[config.mk]
export PLATFORM = ihp-sg13g2
export DESIGN_NAME = sin_cos_lut
export DESIGN_NICKNAME = d
export VERILOG_FILES = /design/src/rtl/sin_cos_pkg.sv /design/src/rtl/quarter_wave_rom.sv /design/src/rtl/sin_cos_lut.sv
export SDC_FILE = /design/constraint.sdc
export NUM_CORES = 1
export LEC_CHECK = 0
export BUFFER_PORTS_ARGS = -buffer_cell sg13g2_buf_2
export CAP_MARGIN = 20
export CORE_UTILIZATION = 45
export CTS_CLUSTER_SIZE = 5
export DETAILED_ROUTE_END_ITERATION = 12
export SLEW_MARGIN = 20
export SYNTH_ARGS = -nofsm -noshare
export SYNTH_HDL_FRONTEND = slang
export SYNTH_SLANG_ARGS = --single-unit
[constraint.sdc]
create_clock -name clk -period 3.24 [get_ports clk]
set_clock_uncertainty 0.05 [all_clocks]
set_input_delay 0.486 -clock clk [delete_from_list [all_inputs] [get_ports clk]]
set_output_delay 0.486 -clock clk [all_outputs]
set_load 0.03 [all_outputs]
[src/rtl/sin_cos_pkg.sv]
// Shared constants, quadrant types and the phase-folding helper for the
// sine/cosine generator.
package sin_cos_pkg;

  localparam int DATA_W        = 16;
  localparam int PHASE_W       = 8;
  localparam int AMPLITUDE     = 32767;
  localparam int QUARTER_DEPTH = 64;
  localparam int IDX_W         = $clog2(QUARTER_DEPTH + 1);
  localparam int ROM_W         = 16;

  typedef enum logic [1:0] {
    QUAD_0 = 2'd0,
    QUAD_1 = 2'd1,
    QUAD_2 = 2'd2,
    QUAD_3 = 2'd3
  } quadrant_e;

  typedef struct packed {
    logic             negate;
    logic [IDX_W-1:0] addr;
  } fold_t;

  // Quadrants 1 and 3 read the quarter table backwards, which is why it
  // has 65 entries: idx=0 there maps to Q[64], the peak.
  function automatic fold_t fold_phase(input logic [PHASE_W-1:0] k);
    fold_t            f;
    quadrant_e        quad;
    logic [IDX_W-1:0] idx;
    quad     = quadrant_e'(k[PHASE_W-1 -: 2]);
    idx      = IDX_W'(k[PHASE_W-3:0]);
    f.negate = (quad == QUAD_2) || (quad == QUAD_3);
    if ((quad == QUAD_1) || (quad == QUAD_3)) begin
      f.addr = IDX_W'(QUARTER_DEPTH) - idx;
    end else begin
      f.addr = idx;
    end
    return f;
  endfunction

endpackage

[src/rtl/quarter_wave_rom.sv]
// 65-entry quarter-wave table: Q[i] = round(32767 * sin(2*pi*i/256)).
// Purely combinational; all entries are non-negative.
module quarter_wave_rom #(
  parameter int DATA_W = sin_cos_pkg::DATA_W
) (
  input  logic [sin_cos_pkg::IDX_W-1:0] addr,
  output logic [DATA_W-1:0]             data
);
  import sin_cos_pkg::*;

  logic [ROM_W-1:0] mag;

  // table lookup; addresses above 64 are never generated by the folding
  always_comb begin
    mag = '0;
    case (addr)
      7'd0:  mag = 16'd0;
      7'd1:  mag = 16'd804;
      7'd2:  mag = 16'd1608;
      7'd3:  mag = 16'd2410;
      7'd4:  mag = 16'd3212;
      7'd5:  mag = 16'd4011;
      7'd6:  mag = 16'd4808;
      7'd7:  mag = 16'd5602;
      7'd8:  mag = 16'd6393;
      7'd9:  mag = 16'd7179;
      7'd10: mag = 16'd7962;
      7'd11: mag = 16'd8739;
      7'd12: mag = 16'd9512;
      7'd13: mag = 16'd10278;
      7'd14: mag = 16'd11039;
      7'd15: mag = 16'd11793;
      7'd16: mag = 16'd12539;
      7'd17: mag = 16'd13279;
      7'd18: mag = 16'd14010;
      7'd19: mag = 16'd14732;
      7'd20: mag = 16'd15446;
      7'd21: mag = 16'd16151;
      7'd22: mag = 16'd16846;
      7'd23: mag = 16'd17530;
      7'd24: mag = 16'd18204;
      7'd25: mag = 16'd18868;
      7'd26: mag = 16'd19519;
      7'd27: mag = 16'd20159;
      7'd28: mag = 16'd20787;
      7'd29: mag = 16'd21403;
      7'd30: mag = 16'd22005;
      7'd31: mag = 16'd22594;
      7'd32: mag = 16'd23170;
      7'd33: mag = 16'd23731;
      7'd34: mag = 16'd24279;
      7'd35: mag = 16'd24811;
      7'd36: mag = 16'd25329;
      7'd37: mag = 16'd25832;
      7'd38: mag = 16'd26319;
      7'd39: mag = 16'd26790;
      7'd40: mag = 16'd27245;
      7'd41: mag = 16'd27683;
      7'd42: mag = 16'd28105;
      7'd43: mag = 16'd28510;
      7'd44: mag = 16'd28898;
      7'd45: mag = 16'd29268;
      7'd46: mag = 16'd29621;
      7'd47: mag = 16'd29956;
      7'd48: mag = 16'd30273;
      7'd49: mag = 16'd30571;
      7'd50: mag = 16'd30852;
      7'd51: mag = 16'd31113;
      7'd52: mag = 16'd31356;
      7'd53: mag = 16'd31580;
      7'd54: mag = 16'd31785;
      7'd55: mag = 16'd31971;
      7'd56: mag = 16'd32137;
      7'd57: mag = 16'd32285;
      7'd58: mag = 16'd32412;
      7'd59: mag = 16'd32521;
      7'd60: mag = 16'd32609;
      7'd61: mag = 16'd32678;
      7'd62: mag = 16'd32728;
      7'd63: mag = 16'd32757;
      7'd64: mag = ROM_W'(AMPLITUDE);
      default: mag = '0;
    endcase
  end

  assign data = DATA_W'(mag);

endmodule

[src/rtl/sin_cos_lut.sv]
// Free-running sine/cosine sample generator: a phase counter advanced by en,
// quadrant folding into a shared quarter-wave table, registered outputs.
// The quarter table fixes the period at 256 samples (PHASE_W = 8).
module sin_cos_lut #(
  parameter int DATA_W  = sin_cos_pkg::DATA_W,
  parameter int PHASE_W = sin_cos_pkg::PHASE_W
) (
  input  logic              clk,
  input  logic              rst,
  input  logic              en,
  output logic [DATA_W-1:0] sampled_sine,
  output logic [DATA_W-1:0] sampled_cosine
);
  import sin_cos_pkg::*;

  logic [PHASE_W-1:0] p_q, p_d;
  logic [PHASE_W-1:0] cos_phase;
  fold_t              sin_fold, cos_fold;
  logic [DATA_W-1:0]  sin_mag, cos_mag;
  logic [DATA_W-1:0]  sine_q, sine_d;
  logic [DATA_W-1:0]  cosine_q, cosine_d;

  // cosine leads sine by a quarter period; fold both phases into table reads
  always_comb begin
    cos_phase = p_q + PHASE_W'(QUARTER_DEPTH);
    sin_fold  = fold_phase(p_q);
    cos_fold  = fold_phase(cos_phase);
  end

  quarter_wave_rom #(.DATA_W(DATA_W)) u_rom_sin (
    .addr (sin_fold.addr),
    .data (sin_mag)
  );

  quarter_wave_rom #(.DATA_W(DATA_W)) u_rom_cos (
    .addr (cos_fold.addr),
    .data (cos_mag)
  );

  // next phase and samples; everything holds while en is low
  always_comb begin
    p_d      = p_q;
    sine_d   = sine_q;
    cosine_d = cosine_q;
    if (en) begin
      p_d      = p_q + PHASE_W'(1);
      sine_d   = sin_fold.negate ? -sin_mag : sin_mag;
      cosine_d = cos_fold.negate ? -cos_mag : cos_mag;
    end
  end

  // state registers with asynchronous clear
  always_ff @(posedge clk or posedge rst) begin
    if (rst) begin
      p_q      <= '0;
      sine_q   <= '0;
      cosine_q <= '0;
    end else begin
      p_q      <= p_d;
      sine_q   <= sine_d;
      cosine_q <= cosine_d;
    end
  end

  assign sampled_sine   = sine_q;
  assign sampled_cosine = cosine_q;

endmodule

Yosys cells after proc, flatten, opt, wreduce, memory -nomap -nowiden --
Memories as Yosys holds them, arrays and structs flattened. Cells that the tools add are included.
Storage, ports and cells: register bits 40, ROM bits 3840, output and inout port bits 32, logic and storage cells 25, memories kept 2
Operators by class: $add $sub $neg 6, eq/ne operators 6, multiplexer cells 4, reduce and logical (&&, ||, !) cells 4
Memory list:
- (name not given) | words 128, bits a word 15, rd ports 1, clocked after memory_dff 0, wr ports 0, line quarter_wave_rom.sv:16 | case (addr)
- (name not given) | words 128, bits a word 15, rd ports 1, clocked after memory_dff 0, wr ports 0, line quarter_wave_rom.sv:16
Operators with widths (count):
- 16-bit two-way mux | 2
- 16-bit negator | 2
- 7-bit two-way mux | 2
- 7-bit by 6-bit subtractor with 7-bit output (first input constant) | 2
- 8-bit by 1-bit adder with 8-bit output (second input constant) | 1
- 8-bit by 7-bit adder with 8-bit output (second input constant) | 1
- 2-bit equality test (second input constant) | 4
- 2-bit by 1-bit equality test with 1-bit output (second input constant) | 2
- 1-bit logical OR | 4

Depth between registers and ports, before layout --
Gate-level depths: netlist (run 1). An unclocked memory read counts as a cell.
depth after elaboration 7, depth in mapped cells 12, depth with buffers taken out 8

Hierarchy --
A second synthesis (run 1) with hierarchy kept.
Unflattened totals: cells, all modules 835, area total of the unflattened synthesis 10108.7 um^2
By module, submodules not included:
- sin_cos_lut | times used 1, cells an instance 293, area each 4495.8 um^2, seq. area each 1959.6 um^2
- quarter_wave_rom at u_rom_sin | times used 1, cells an instance 275, area each 2850.1 um^2, seq. area each 0.0 um^2
- quarter_wave_rom at u_rom_cos | times used 1, cells an instance 267, area each 2762.9 um^2, seq. area each 0.0 um^2

Worst setup path before layout (run 1) --
Ideal clock, no wire load.
path kind register to register, from register p_q[0], to register sine_q[6] (netlist: sampled_sine[6]), library setup time 123 ps, arrival 1323 ps, required time 3067 ps, setup slack 1744 ps, stages on the path, launching flop included 10, path buffers 2, path through dfrbpq_1 > buf_8 > buf_4 > xor2_1 > mux2_1 > a221oi_1 > a22oi_1 > a21oi_1 > mux2_1 > a21oi_1
On the way: word-level cells in the longest chain between the ends 5
Ends and longest elaborated chain:
- start, declared | line sin_cos_lut.sv:16 | logic [PHASE_W-1:0] p_q, p_d;
- start signal, assigned | line sin_cos_lut.sv:59 | p_q <= p_d;
- 7-bit by 6-bit subtractor with 7-bit output | line sin_cos_pkg.sv:34 | f.addr = IDX_W'(QUARTER_DEPTH) - idx;
- 7-bit two-way mux * | line sin_cos_pkg.sv:33 | if ((quad == QUAD_1) || (quad == QUAD_3)) begin
- memory read 128 x 15 bit *
- 16-bit negator | line sin_cos_lut.sv:47 | sine_d = sin_fold.negate ? -sin_mag : sin_mag;
- 16-bit two-way mux * | line sin_cos_lut.sv:47
- end signal, assigned | line sin_cos_lut.sv:60 | sine_q <= sine_d;
- end, declared | line sin_cos_lut.sv:20 | logic [DATA_W-1:0] sine_q, sine_d;
Every way passes the cells marked *; elsewhere a longest branch is shown, timed or not. A chain may end at the register's enable or synchronous reset.

Worst setup path in the final report (run 1) --
from register p_q[3], to register sine_q[3] (netlist: sampled_sine[3])
The elaborated chain is that of the path after synthesis.

==> metrics, run 1 <==
vias post-DR just over 9000; final net count around 1200; Worst Path Required about 3200 ps; cts bufs inserted 9; Tot GR Track Use 13.3%; Slew HR between 80 and 90%; post-cts sizing count 0; fmax between 0.4 and 0.5 GHz; cell area after synthesis approximately 0.013 mm²; vias in the first global route between 8000 and 9000; DRC 0; mux share of post-synthesis cell area under 10%; RSZ-0062 raised after global routing no; Post-CTS Hold Buffers 0; number of max-fanout violations in the final report 0; Initial DRC Count about 1300; initial antenna violation count 0; H-Tree Depth 3; final setup violation count 0; chip height 203 µm; Compound-Gate Fraction of Synth Area between 30% and 40%; Yosys top cell by area dfrbpq_1; largest family of logic cells by synthesized area compound AO/OA/AOI/OAI gates; sequential share of the synthesized area 15.4%; # rows 44; Slew @ Worst Pin about 480 ps; CTS tree done; n_diodes 0; Antenna Nets Post-Route 0; # port buffers 34; kind of critical path reg2reg; top cells by count, synth o21ai_1, a21oi_1, nor2_1; count of unique library cells instantiated by Yosys 38; IO Pins 35; # Taps 0; Worst R2R Setup Slack approximately 800 ps; final hold vios 0; Hold Crit Class reg2reg; Slew Limit Fails 0; detail-routed via count per cell between 8 and 9; Post-Synthesis Cells ~1100; GPL Wtd Cong ~0.66; Max Cap Viol 0; TritonRoute pass-1 iters 5; post-layout minimum cycle time 2420 ps; CP endpoint kind register; pin count of the biggest net entering global routing 9; count leader, synth o21ai_1; Metal3 routed WL approximately 19000 µm; Routed Metal2 length roughly 16000 µm; R2R Path Start p_q[3]; prevailing post-synth register cell dfrbpq_1; simple-gate share of the synthesized area a little over a quarter; Clk pin slew, worst setup/hold paths ~30 ps; Synth Register Bits 40; Max Buffers Root-to-Sink 2; grt total ovfl 0; CTS sink count 40; r2r endpoint sampled_sine[3]; Worst Hold Path Cells 2; final wirelength 42400 µm; worst hold endpoint sampled_cosine[11]; share of cells above drive strength 1 approximately 7.2%; WL/cell 36.9 µm; DP Wirelength approximately 34000 µm; Final period util about three quarters; top post-synthesis cells by area dfrbpq_1, o21ai_1, a21oi_1; Die X around 200 µm; die area 0.0413 mm²; Reg2Reg Depth 10; final worst hold slack roughly 240 ps; initial core utilization 45.7%; first-pass GRT wire length roughly 62000 µm; hold_sp sampled_cosine[11]; post-synthesis xor/xnor area fraction 3.76%; area of the core between 0.02 and 0.03 mm²; yosys warns 1; CP Launch Type register; crit path DAT 2420 ps; WL Metal4 6960 µm; Area Growth Syn to Fin -0.655%; Syn Area/Cell approximately 12 µm²; root buf cell buf_8; top-area cell type share of the netlist area 15.4%; outcome completed; Setup TNS 0 ps; later-pin clock latency in the skew report approximately 170 ps; CP max FO 8; Post-CTS Setup Inserts 0; syn nets about 1100
==> through the flow <==
step	utilization, %	instance area [µm²]	instances	setup WS, ps
after floorplan	-	12700	1079	1740
after global placement	44.7	12400	1139	962
after detailed placement	44.7	12400	1139	939
after CTS	45.4	12700	1148	923
after global routing	45.4	12700	1148	730
final	45.4	12700	1148	818
==> placed cells by master, fill, tap and decap left out, types with 18 or more instances in the layout <==
cell,synthesis,final
nor2b_1,22,22
a221oi_1,56,56
buf_1,36,163
a21oi_1,100,100
nand3_1,47,47
xnor2_1,27,27
dfrbpq_1,40,40
nand2_1,77,77
a21o_1,30,30
a22oi_1,55,55
nand2b_1,22,22
and2_1,22,22
buf_2,55,41
o21ai_1,185,185
nor2_1,95,95
mux2_1,30,30
nand4_1,18,18
==> worst max-delay path by stage <==
stage / from / endpoint / slack (ps)
4_1_cts: p_q[3] / sampled_sine[2] / 920
3_3_place_gp: p_q[3] / sampled_sine[3] / 960
5_1_grt: p_q[3] / sampled_sine[3] / 730
6_report: p_q[3] / sampled_sine[3] / 820
2_1_floorplan: p_q[0] / sampled_sine[6] / 1740
3_5_place_dp: p_q[3] / sampled_sine[2] / 940
==> flip-flops by register name, indices dropped and copies added, names as in the netlist <==
| name | flops |
|---|---|
| sampled_sine | 16 |
| sampled_cosine | 16 |
| p_q | 8 |
==> worst max-delay path: stages, from the launching register on <==
cell and delay (ps):
dfrbpq_1 370, buf_2 230, buf_2 140, nor2b_1 410, o21ai_1 120, a221oi_1 150
o21ai_1 90, o21ai_1 350, nand3b_1 190, nand4_1 90, nand4_1 90
==> cells by family (layout without fill, tap and decap cells) <==
kind of cell / Yosys count / after routing
compound gates: 427 / 427
simple gates: 384 / 384
buf+inv: 165 / 234
flops: 40 / 40
xor+xnor: 33 / 33
mux: 30 / 30
==> layer usage <==
layer	global-route usage, %	share of wire, %	up-vias
Metal1	-	-	4028
Metal2	29.4	37	4173
Metal3	21.5	45	911
Metal4	3.25	16	112
Metal5	0.118	1.6	-
==> layout make-up <==
cell class	count	area, µm²
Sequential cell	40	1960
Timing Repair Buffer	204	1550
Fill cell	1823	15200
Inverter	21	123
Clock buffer	9	212
Multi-Input combinational cell	874	8810
Power of run 1 is not shown: default switching activity piles up to over one toggle a cycle in this logic, so the estimate is an artifact.
==> inputs of run 2 (changes only) <==
- clock period: 3.24 -> 2.3 ns (I/O delays scaled with it)
==> metrics, run 2 (synthesis gave the netlist of run 1 again) <==
Post-CTS Hold Buffers 0 (unchanged); Die X 203 µm (unchanged); root buf cell buf_8; initial core utilization 45.7% (unchanged); later-pin clock latency in the skew report 170 ps (about the same); final wirelength 42000 µm (-0.93%); fmax 0.464 GHz (+12%); final setup violation count 0 (unchanged); fin cells 1205 (+5.0%); Worst Path Required 2310 ps (-920 ps); DRC 0 (unchanged); crit path DAT 2160 ps (-260 ps); multi-input logic area 0.00881 mm² (unchanged); CTS sink count 40 (unchanged); CTS tree done; WL/cell 34.8 µm (-5.6%); chip height 203 µm (unchanged); hold_sp sampled_sine[7]; Area Growth Syn to Fin 3.77%; Slew Limit Fails 0 (unchanged); n_diodes 0 (unchanged); final net count 1210 (+4.9%); post-cts sizing count 0 (unchanged); CP max FO 8 (unchanged); initial antenna violation count 0 (unchanged); WL Metal4 6740 µm (-3.1%); area of the core 0.0279 mm² (unchanged); Antenna Nets Post-Route 0 (unchanged); grt total ovfl 0 (unchanged); vias in the first global route 8685 (+0.32%); kind of critical path reg2reg; DP Wirelength 34100 µm (+0.64%); CP endpoint kind register; detail-routed via count per cell 7.75 (-3.6%); die area 0.0413 mm² (unchanged); Metal3 routed WL 19300 µm (+1.2%); cts bufs inserted 9 (unchanged); Placed Area 0.0130 mm² (+4.4%); worst hold endpoint sampled_sine[7]; Tot GR Track Use 13.2% (-0.092 points); number of max-fanout violations in the final report 0 (unchanged); outcome completed; Clk pin slew, worst setup/hold paths 30 ps (about the same); Slew HR 81.6% (+0.77 points); Reg2Reg Depth 9 (-1); # rows 44 (unchanged); Slew @ Worst Pin 460 ps (-19.4 ps); # Taps 0 (unchanged); # port buffers 34 (unchanged); Max Cap Viol 0 (unchanged); Hold Crit Class reg2reg; post-layout minimum cycle time 2160 ps (-266 ps); Worst R2R Setup Slack 140 ps (-670 ps); R2R Path Start p_q[6]; Initial DRC Count 1056 (-19%); Worst Hold Path Cells 2 (unchanged); Setup WS post-layout 144 ps (-674 ps); Setup TNS 0 ps (unchanged); TritonRoute pass-1 iters 5 (unchanged); GPL Wtd Cong 0.691 (+5.0%); final hold vios 0 (unchanged); RSZ-0062 raised after global routing no; vias post-DR 9333 (+1.2%); most frequent cells in the layout buf_1, o21ai_1, a21oi_1; Design Area, Final 0.0132 mm² (+4.5%); Register Area 0.00196 mm² (unchanged); Final period util 93.7% (+19 points); Post-CTS Setup Inserts 0 (unchanged); H-Tree Depth 3 (unchanged); IO Pins 35 (unchanged); fillers 1794 (-1.6%); Place WS 187 ps (-753 ps); pin count of the biggest net entering global routing 9 (unchanged); Max Buffers Root-to-Sink 2 (unchanged); first-pass GRT wire length 61900 µm (-0.61%); r2r endpoint sampled_sine[9]; Post-Place Cells 1194 (+4.8%); share of cells above drive strength 1 9.46% (+2.2 points); most common cell after layout, fill and taps aside buf_1; Routed Metal2 length 15300 µm (-2.5%); CP Launch Type register
run 2: how the worst max path moves through the flow:
stage / start / end / slack [ps]
2_1_floorplan: p_q[0] / sampled_sine[6] / 800
3_3_place_gp: p_q[2] / sampled_sine[3] / 190
3_5_place_dp: p_q[2] / sampled_sine[3] / 190
4_1_cts: p_q[2] / sampled_sine[3] / 170
5_1_grt: p_q[1] / sampled_sine[3] / 60
6_report: p_q[6] / sampled_sine[9] / 140
run 2: critical path, stage by stage, from the launching register on:
cell      delay, ps
dfrbpq_1        320
buf_1           210
buf_1           190
buf_1           160
xnor2_1         100
o21ai_1         190
nand4_1         280
mux2_1          200
a221oi_1        190
a21o_1          140
run 2: area by class of cell:
class                      count  share of cell area, %
multi-input combinational    874                   66.6
timing repair buffer         261                   16.0
sequential                    40                   14.8
clock buffer                   9                   1.61
inverter                      21                  0.933
run 2: layer usage:
layer   track usage, %  part of all wire, %  up-vias
Metal1               -                    -     4162
Metal2            28.3                   36     4226
Metal3            21.8                   46      865
Metal4            3.31                   16       80
Metal5           0.279                  1.6        -
run 2: stage by stage:
step / hold WS (ps) / utilization [%]
6_report: 236 / 47.4
3_5_place_dp: 235 / 46.6
3_3_place_gp: 228 / 46.6
5_1_grt: 263 / 47.4
2_1_floorplan: 310 / -
4_1_cts: 241 / 47.4
Power of run 2 is left out for the same reason.
==> inputs of run 3 (changes only) <==
- clock period: 2.3 -> 2.6 ns (I/O delays scaled with it)
==> metrics, run 3 (synthesis gave the netlist of run 1 again) <==
GPL Wtd Cong 0.687 (-0.56%); Worst R2R Setup Slack 280 ps (+140 ps); IO Pins 35 (unchanged); post-layout minimum cycle time 2320 ps (+162 ps); TritonRoute pass-1 iters 5 (unchanged); H-Tree Depth 3 (unchanged); hold_sp sampled_cosine[15]; final worst hold slack 241 ps (+4.30 ps); Hold Crit Class reg2reg; outcome completed; Die X 203 µm (unchanged); grt total ovfl 0 (unchanged); vias post-DR 9550 (+2.3%); area of the core 0.0279 mm² (unchanged); Max Cap Viol 0 (unchanged); DP Wirelength 34200 µm (+0.30%); Slew @ Worst Pin 478 ps (+18.2 ps); die area 0.0413 mm² (unchanged); Final period util 89.1% (-4.6 points); final core utilization 46.0% (-1.5 points); Post-CTS Hold Buffers 0 (unchanged); first-pass GRT wire length 63100 µm (+2.0%); fin cells 1166 (-3.2%); root buf cell buf_8; Register Area 0.00196 mm² (unchanged); r2r endpoint sampled_sine[9]; initial antenna violation count 0 (unchanged); # Taps 0 (unchanged); Max Buffers Root-to-Sink 2 (unchanged); Max VDD drop between 15000 and 20000 µV; number of max-fanout violations in the final report 0 (unchanged); Area Growth Syn to Fin 0.556%; R2R Path Start p_q[1]; CTS tree done; final hold vios 0 (unchanged); power after layout slightly above 0.009 W; Post-Place Cells 1157 (-3.1%); RSZ-0062 raised after global routing no; Slew HR 80.9% (-0.73 points); CP endpoint kind register; Setup TNS 0 ps (unchanged); worst hold endpoint sampled_cosine[15]; Clk pin slew, worst setup/hold paths 30 ps (about the same); Initial DRC Count 1354 (+28%); DRC 0 (unchanged); crit path DAT 2320 ps (+160 ps); Tot GR Track Use 13.5% (+0.30 points); later-pin clock latency in the skew report 170 ps (about the same); Cell Pwr Density around 710 mW/mm²; CTS sink count 40 (unchanged); chip height 203 µm (unchanged); Worst Path Required 2600 ps (+290 ps); CP Launch Type register; leakage around 1000 nW; # rows 44 (unchanged); final wirelength 42900 µm (+2.3%); kind of critical path reg2reg; final net count 1171 (-3.2%); Antenna Nets Post-Route 0 (unchanged); Reg2Reg Depth 10 (+1); n_diodes 0 (unchanged); CP max FO 8 (unchanged); WL/cell 36.8 µm (+5.8%); most common cell after layout, fill and taps aside o21ai_1; post-cts sizing count 0 (unchanged); vias in the first global route 8694 (+0.10%); initial core utilization 45.7% (unchanged); share of cells above drive strength 1 7.55% (-1.9 points); cts bufs inserted 9 (unchanged); multi-input logic area 0.00881 mm² (unchanged); final setup violation count 0 (unchanged); Worst Hold Path Cells 2 (unchanged); pin count of the biggest net entering global routing 9 (unchanged); Post-CTS Setup Inserts 0 (unchanged); fillers 1803 (+0.50%); detail-routed via count per cell 8.19 (+5.7%); fmax 0.431 GHz (-7.0%); Slew Limit Fails 0 (unchanged); # port buffers 34 (unchanged); most frequent cells in the layout o21ai_1, buf_1, a21oi_1
run 3: worst max-delay path, cell delays in order, from the launching register on:
cell and delay, ps:
dfrbpq_1 300, buf_1 200, buf_1 190, or2_1 140, buf_1 250, o21ai_1 170, a22oi_1 140, nand4_1 240
mux2_1 190, a221oi_1 180, a21o_1 140
run 3: report_power, final:
part,internal [W],total [W],switching [W]
Sequential,0.00123,0.00137,0.000139
Clock,0.000254,0.000424,0.000169
Combinational,0.00245,0.00725,0.00481
run 3: metal layers:
layer	GRT usage (%)	share of wire, %	wire (µm)
Metal3	22.0	44	19000
Metal4	2.38	17	7090
Metal2	30.2	36	15500
Metal5	0.439	3.1	1340
run 3: how the worst max path moves through the flow:
stage | startpoint | endpoint | slack, ps | cells after the start
2_1_floorplan | p_q[0] | sampled_sine[6] | 1100 | 9
3_3_place_gp | p_q[1] | sampled_sine[4] | 440 | 9
3_5_place_dp | p_q[1] | sampled_cosine[3] | 430 | 11
4_1_cts | p_q[1] | sampled_sine[9] | 410 | 10
5_1_grt | p_q[1] | sampled_sine[9] | 230 | 10
6_report | p_q[1] | sampled_sine[9] | 280 | 10
run 3: layout make-up:
class | count | share of cell area (%)
multi-input combinational | 874 | 68.7
sequential | 40 | 15.3
timing repair buffer | 222 | 13.3
clock buffer | 9 | 1.66
inverter | 21 | 0.963
run 3: stage by stage:
step	setup slack (ps)	instance area [µm²]
finish	282	12800
detailed placement	432	12600
global placement	442	12600
floorplan	1100	12700
global route	228	12800
CTS	413	12800
(Power assumes the default switching activity.)
